### src/rtl/ram_arbiter.sv
// ram_arbiter
//   Two-requester round-robin arbiter in front of a single shared RAM
//   line interface. Requests that arrive while a transaction is in
//   flight wait for the next IDLE cycle. Only one request is ever
//   outstanding on the RAM side.
//
// Optional feature:
//   ARB_TIMEOUT_EN - adds a watchdog on the ISSUE state. The RAM gets
//                    TIMEOUT_CYCLES cycles to answer. If it does not,
//                    the requester is acked with zero data and
//                    timeout_err is set. timeout_err stays set until
//                    reset.
//
// Ports
//   clk, reset                 clock, asynchronous active-high reset
//   rN_avalid/rnw/addr/wdata   requester N line request (N = 0, 1)
//   rN_rdata, rN_ack           fill data and one-cycle completion pulse
//   m_avalid/rnw/addr/wdata    registered request toward the RAM
//   m_rdata, m_ack             RAM fill data and completion pulse
//   grant                      current/last granted requester
//   busy                       arbiter not idle
//   timeout_err                sticky watchdog flag (0 without ARB_TIMEOUT_EN)
module ram_arbiter #(
  parameter int RAM_ADDR_SIZE  = 13,
  parameter int LINE_WIDTH     = 64,
  parameter int TIMEOUT_CYCLES = 255
) (
  input  logic                     clk,
  input  logic                     reset,
  input  logic                     r0_avalid,
  input  logic                     r0_rnw,
  input  logic [RAM_ADDR_SIZE-1:0] r0_addr,
  input  logic [LINE_WIDTH-1:0]    r0_wdata,
  output logic [LINE_WIDTH-1:0]    r0_rdata,
  output logic                     r0_ack,
  input  logic                     r1_avalid,
  input  logic                     r1_rnw,
  input  logic [RAM_ADDR_SIZE-1:0] r1_addr,
  input  logic [LINE_WIDTH-1:0]    r1_wdata,
  output logic [LINE_WIDTH-1:0]    r1_rdata,
  output logic                     r1_ack,
  output logic                     m_avalid,
  output logic                     m_rnw,
  output logic [RAM_ADDR_SIZE-1:0] m_addr,
  output logic [LINE_WIDTH-1:0]    m_wdata,
  input  logic [LINE_WIDTH-1:0]    m_rdata,
  input  logic                     m_ack,
  output logic                     grant,
  output logic                     busy,
  output logic                     timeout_err
);

  typedef enum logic [1:0] {IDLE, ISSUE, DONE} state_t;

  state_t state, state_next;
  logic   pick;
  logic   start;
  logic   finish;
  logic   expire;
  logic   timeout_hit;

  // State register. Reset drops straight to IDLE, even in the middle of a
  // RAM transaction, so m_avalid and busy fall without waiting for a clock.
  always_ff @(posedge clk or posedge reset) begin
    if (reset) state <= IDLE;
    else       state <= state_next;
  end

  // Next-state and arbitration decision. On a tie, the requester that was
  // not granted last time wins. In ISSUE the requests are not looked at,
  // so the other requester cannot disturb a transaction in flight. DONE
  // always returns to IDLE. That extra cycle stops a requester that is
  // still holding avalid during its ack cycle from being granted again.
  always_comb begin
    state_next = state;
    pick       = grant;
    start      = 1'b0;
    finish     = 1'b0;
    expire     = 1'b0;
    case (state)
      IDLE: begin
        if (r0_avalid && r1_avalid) begin
          pick  = ~grant;
          start = 1'b1;
        end else if (r0_avalid) begin
          pick  = 1'b0;
          start = 1'b1;
        end else if (r1_avalid) begin
          pick  = 1'b1;
          start = 1'b1;
        end
        if (start) state_next = ISSUE;
      end
      ISSUE: begin
        if (m_ack) begin
          finish     = 1'b1;
          state_next = DONE;
        end else if (timeout_hit) begin
          expire     = 1'b1;
          state_next = DONE;
        end
      end
      DONE:    state_next = IDLE;
      default: state_next = IDLE;
    endcase
  end

  // Request latch, grant pointer, and completion toward the requesters.
  // The m_* copy is taken once, when the request is granted, and is not
  // updated again until the next grant. A write completion leaves the
  // requester's rdata unchanged. A watchdog expiry returns zero data.
  always_ff @(posedge clk or posedge reset) begin
    if (reset) begin
      grant    <= 1'b1;
      m_rnw    <= 1'b1;
      m_addr   <= '0;
      m_wdata  <= '0;
      r0_ack   <= 1'b0;
      r1_ack   <= 1'b0;
      r0_rdata <= '0;
      r1_rdata <= '0;
    end else begin
      r0_ack <= 1'b0;
      r1_ack <= 1'b0;
      if (start) begin
        grant   <= pick;
        m_rnw   <= pick ? r1_rnw   : r0_rnw;
        m_addr  <= pick ? r1_addr  : r0_addr;
        m_wdata <= pick ? r1_wdata : r0_wdata;
      end
      if (finish || expire) begin
        if (grant) r1_ack <= 1'b1;
        else       r0_ack <= 1'b1;
      end
      if (finish && m_rnw) begin
        if (grant) r1_rdata <= m_rdata;
        else       r0_rdata <= m_rdata;
      end
      if (expire) begin
        if (grant) r1_rdata <= '0;
        else       r0_rdata <= '0;
      end
    end
  end

`ifdef ARB_TIMEOUT_EN
  localparam int CNT_W = ($clog2(TIMEOUT_CYCLES + 1) > 8) ? $clog2(TIMEOUT_CYCLES + 1) : 8;

  logic [CNT_W-1:0] issue_cnt;

  // The watchdog counts the cycles spent in ISSUE. It restarts on every
  // grant. The expiry cycle is the last of TIMEOUT_CYCLES ISSUE cycles.
  // If m_ack arrives in that same cycle, m_ack wins (see the ISSUE branch).
  assign timeout_hit = (issue_cnt == CNT_W'(TIMEOUT_CYCLES - 1));

  always_ff @(posedge clk or posedge reset) begin
    if (reset) begin
      issue_cnt   <= '0;
      timeout_err <= 1'b0;
    end else begin
      if (start)                issue_cnt <= '0;
      else if (state == ISSUE)  issue_cnt <= issue_cnt + 1'b1;
      if (expire)               timeout_err <= 1'b1;
    end
  end
`else
  assign timeout_hit = 1'b0;
  assign timeout_err = 1'b0;
`endif

  assign m_avalid = (state == ISSUE);
  assign busy     = (state != IDLE);

endmodule
### config.mk
export PLATFORM = ihp-sg13g2
export DESIGN_NAME = ram_arbiter
export DESIGN_NICKNAME = d
export VERILOG_FILES = /design/src/rtl/ram_arbiter.sv
export SDC_FILE = /design/constraint.sdc
export NUM_CORES = 1
export LEC_CHECK = 0
export BUFFER_PORTS_ARGS = -buffer_cell sg13g2_buf_4
export CORE_ASPECT_RATIO = 1.75
export CORE_MARGIN = 20
export CORE_UTILIZATION = 30
export CTS_CLUSTER_SIZE = 4
export DETAILED_ROUTE_END_ITERATION = 16
export GPL_ROUTABILITY_DRIVEN = 0
export REMOVE_ABC_BUFFERS = 1
export SLEW_MARGIN = 10
export SYNTH_ARGS = -nofsm -noshare
export SYNTH_HDL_FRONTEND = slang
export SYNTH_SLANG_ARGS = --single-unit
export TNS_END_PERCENT = 10
### constraint.sdc
create_clock -name clk -period 4.1 [get_ports clk]
set_clock_uncertainty 0.2 [all_clocks]
set_input_delay 0.205 -clock clk [delete_from_list [all_inputs] [get_ports clk]]
set_output_delay 0.205 -clock clk [all_outputs]
set_load 0.03 [all_outputs]
Yosys cells after proc, flatten, opt, wreduce, memory -nomap -nowiden
Cells that the tools add are included.
{"block": "totals", "ff_bits": 211, "input_bits": 225, "out_inout_bits": 212, "word_cells": 41}
{"block": "op_classes", "eq_ne": 3, "n_mux": 21, "n_bitwise": 1, "reduce_logical": 7}
{"op": "two-way mux 64 bit", "n": 1}
{"op": "two-way mux 1 bit", "n": 16}
{"op": "two-way mux 13 bit", "n": 1}
{"op": "AND reduction 2 bit", "n": 3}
{"op": "two-way mux 2 bit", "n": 2}
{"op": "!= test 2 x 1 -> 1 bit, second input constant", "n": 2}
{"op": "one-hot mux 2 bit (2 select lines)", "n": 1}
{"op": "== test 2 x 1 -> 1 bit, second input constant", "n": 1}
{"op": "logical AND 1 bit", "n": 2}
{"op": "logical NOT 2 bit", "n": 1}
{"op": "nonzero test 2 bit", "n": 1}
{"op": "NOT 1 bit", "n": 1}

Longest topological paths before layout
{"block": "logic_depth", "depth_word": 6, "ltp_mapped": 8, "ltp_nobuf": 4}

Least setup slack after synthesis
No wires, ideal clock.
{"block": "synth_timing", "kind": "reg-to-reg", "from": "register state[0]", "to": "register r1_rdata[0]", "t_arrival_ps": 965, "t_required_ps": 3778, "slack_ps": 2812, "path_stages_with_launch": 7, "path_buffers": 2, "path_cell_list": "dfrbpq_1 -> nor2b_2 -> nand3_1 -> nor2_1 -> buf_8 -> buf_8 -> mux2_1"}
{"block": "synth_via", "elab_chain_cells": 4}
{"item": "start, declared", "line": "55", "source": "state_t state, state_next;"}
{"item": "start signal, assigned", "line": "66", "source": "else state <= state_next;"}
{"item": "== test 2 x 1 -> 1 bit"}
{"item": "via m_avalid", "line": "42", "source": "output logic m_avalid,"}
{"item": "two-way mux 1 bit", "line": "80", "source": "case (state)"}
{"item": "logical AND 1 bit", "line": "135", "source": "if (finish && m_rnw) begin"}
{"item": "AND reduction 2 bit (no line)"}
{"item": "end signal, assigned", "line": "136", "source": "if (grant) r1_rdata <= m_rdata;"}
{"item": "end, declared", "line": "40", "source": "output logic [LINE_WIDTH-1:0] r1_rdata,"}
The timed path passes the listed nets, and every way through them passes these cells.
A chain may end at the register's enable or synchronous reset.

Worst setup path after layout
{"block": "layout_timing", "from": "register state[0]", "to": "register m_wdata[25]"}
{"block": "layout_via", "elab_chain_cells": 3, "word_cells_on_any_way": 4, "cone_classes": "3 x mux; 1 x reduce/logical"}
{"item": "logical NOT 2 bit (*)", "line": "80"}
{"item": "two-way mux 1 bit", "line": "80"}
{"item": "two-way mux 64 bit", "line": "129", "source": "m_wdata <= pick ? r1_wdata : r0_wdata;"}
{"item": "end signal, assigned", "line": "129"}
{"item": "end, declared", "line": "45", "source": "output logic [LINE_WIDTH-1:0] m_wdata,"}
Mark *: on every way between the ends. The rest lies on a longest branch, timed or not.

==> metrics.md <==
| Metric | Value |
|---|---|
| Status | finished clean |
| CP most frequent cell | buf_1 |
| First DRT Iteration DRCs | 497 |
| Post-route minimum period | 2.76 ns |
| CP max stage cell | dlygate4sd3_1 |
| Maximum vdd ir drop | 4.66 mV |
| Final core occ | 0.521 |
| Critical path capture point type | flip-flop |
| First-pass GRT wire length | 84400 um |
| Clock Latency Late Sink | 0.27 ns |
| Worst-path clk slew | 0.02 ns |
| # Taps | 0 |
| Post-DP HPWL | 43800 um |
| Leak Pwr | 2110 nW |
| Max H-tree Level | 3 |
| Cells after synthesis | 906 |
| Antenna Nets Post-Route | 0 |
| Slew at the pin with the worst max-slew slack | 0.596 ns |
| Layout Cells excl Fill | 1677 |
| Crit path cell chain | nor2_2, buf_1, buf_1, buf_1, buf_1, buf_1, buf_1, buf_1, buf_1, a21oi_1, a21oi_1, a22oi_1, dlygate4sd3_1 |
| CTS root buf | buf_16 |
| Largest family of logic cells by synthesized area | compound AO/OA/AOI/OAI gates |
| Final setup fails | 0 |
| Total track usage | 0.0935 |
| Number of max-cap violations | 0 |
| Max Freq | 363 MHz |
| Simple-gate share of the synthesized area | 0.00625 |
| Multiplexer share of the synthesized area | 0.131 |
| Initial antenna violation count | 0 |
| Grt ovf | 0 |
| Pwr per Cell Area | 410 mW/mm2 |
| Ys flop type | dfrbpq_1 |
| Clk sinks | 211 |
| DIE AREA | 0.0809 mm2 |
| Routed wire length | 57600 um |
| Min-delay worst type | in2reg |
| WL per Instance | 34.4 um |
| Area leader, netlist | dfrbpq_1 |
| CP required | 4.05 ns |
| Vias in the first global route | 10200 |
| Num CTS Buffers | 62 |
| Crit path kind | reg2reg |
| Initial Util | 0.304 |
| Number of diodes | 0 |
| Post-synthesis instance area | 0.0177 mm2 |
| Synth top area share | 0.583 |
| Largest stage delay on the critical path | 0.39 ns |
| Placeable Area | 0.0582 mm2 |
| Post-CTS setup buffers | 0 |
| # DRC | 0 |
| Vias after detailed routing | 9478 |
| Post-synthesis xor/xnor area fraction | 0 |
| Crit start category | flip-flop |
| Largest net degree at the start of global routing | 9 |
| Synthesized area per cell | 19.6 um2 |
| CP max FO | 8 |
| Final net count | 1900 |
| Slew margin rel. | 0.762 |
| Layout area overhead | 71.0% |
| Synth area leaders | dfrbpq_1 (58%), mux2_1 (13%), a21oi_1 (8.0%), inv_1 (4.9%), a22oi_1 (4.7%) |
| IO Port Bufs | 435 |
| Ratio of cells with drive above 1 in the final layout | 0.301 |
| Post-synthesis compound-gate area fraction | 0.170 |
| TritonCTS clock tree | built |
| Slew Limit Fails | 0 |
| Synth cell count leaders | dfrbpq_1 (211), inv_1 (160), a21oi_1 (156) |
| Max-fanout violation count | 0 |
| #FFs+latches synth | 211 |
| Top-count cell post-synth | dfrbpq_1 |
| DIE WIDTH | 224 um |
| RSZ-0062 raised after global routing | no |
| # fillers | 2974 |
| Drt pass-1 iters | 5 |
| Seq/Total Area, Yosys | 0.583 |
| Yosys cell types | 20 |
| Clock Tree Buf Depth | 3 |
| Die Ht | 362 um |
| Final-report hold violation count | 0 |
| WP data arrival | 2.71 ns |
| Row cnt | 84 |
| Vias/cell | 5.65 |
| Placed insts | 1407 |
| I/O pins | 437 |
| Crit share post-route | 0.672 |
| Warnings, synthesis | 1 |
## worst paths after layout
kind	from	endpoint	slack (ns)	cells after the start
hold / removal	r0_addr[10]	m_addr[10]	0.03	5
setup / recovery	state[0]	m_wdata[25]	1.34	13
min in group asynchronous	reset	r0_rdata[46]	0.25	3
hold reg to reg	m_wdata[24]	m_wdata[24]	0.09	2
setup reg to reg	state[0]	m_wdata[25]	1.34	13
max in group asynchronous	reset	m_wdata[24]	2.47	7
## metrics by stage
stage                     power, mW  setup TNS (ns)  hold slack (ns)  setup WS (ns)  area (um2)
after floorplan                6.91          -43.69           0.0862         -0.324       16700
after global placement         8.61               0           0.0880           1.87       24000
after detailed placement       8.67               0           0.0937           1.77       24000
after CTS                      12.4               0       0.00000980           1.40       30300
after global routing           12.9               0          0.00487           1.16       30300
final                          12.4               0           0.0261           1.34       30300
## cells by family (layout without fill, tap and decap cells)
logic type,count (synthesis),count (layout)
compound gates,316,316
buf+inv,238,1009
flops,211,211
mux,128,128
simple gates,12,12
other cells,1,1
## report_power, final
part | switching (mW) | internal (mW)
Sequential | 0.415 | 4.19
Combinational | 2.40 | 2.29
Clock | 0.846 | 2.29
Total | 3.66 | 8.78
## state kept, by name (all words and copies together) (netlist names)
name / count
m_wdata: 64
r0_rdata: 64
r1_rdata: 64
m_addr: 13
state: 2
grant: 1
m_rnw: 1
r0_ack: 1
r1_ack: 1
## critical path: cells and delay by family, from the launching register on
kind            cells  cell delay (ns)
compound gates      3             0.29
simple gates        1             0.11
buf+inv             9             1.83
flops               1             0.18
## cell usage in the layout (no fill, tap or decap), drive strengths merged, types with 2 or more instances in the layout
master	instances
a21o	2
a21oi	157
a22oi	77
and2	6
buf	644
dfrbpq	211
dlygate4sd3	204
inv	161
mux2	128
nor2	3
o21ai	80
## final cells by class
cell class | instances | area, um2 | share of cell area
clock buffer | 65 | 2950 | 0.0973
clock inverter | 1 | 5.44 | 0.000180
inverter | 160 | 871 | 0.0287
multi-input combinational | 456 | 5450 | 0.180
sequential | 211 | 10300 | 0.341
tie | 1 | 7.26 | 0.000239
timing repair buffer | 783 | 10700 | 0.353
## layer usage
metal   share of wire  GRT usage  vias to the layer above  routed length (um)
Metal5        0.00017          0                        -                  10
Metal2           0.47      0.213                     4440               27400
Metal3           0.50      0.164                      221               29000
Metal4          0.022    0.00162                        6                1270
Metal1              -          -                     4811                   -
## timing repair
item	4_1_cts	5_1_grt
hold buffers	204	0
resized for setup	0	0
endpoints found under the setup margin	0	0
hold endpoints to repair	210	0
No activity file was read; power rests on OpenSTA's default activity.
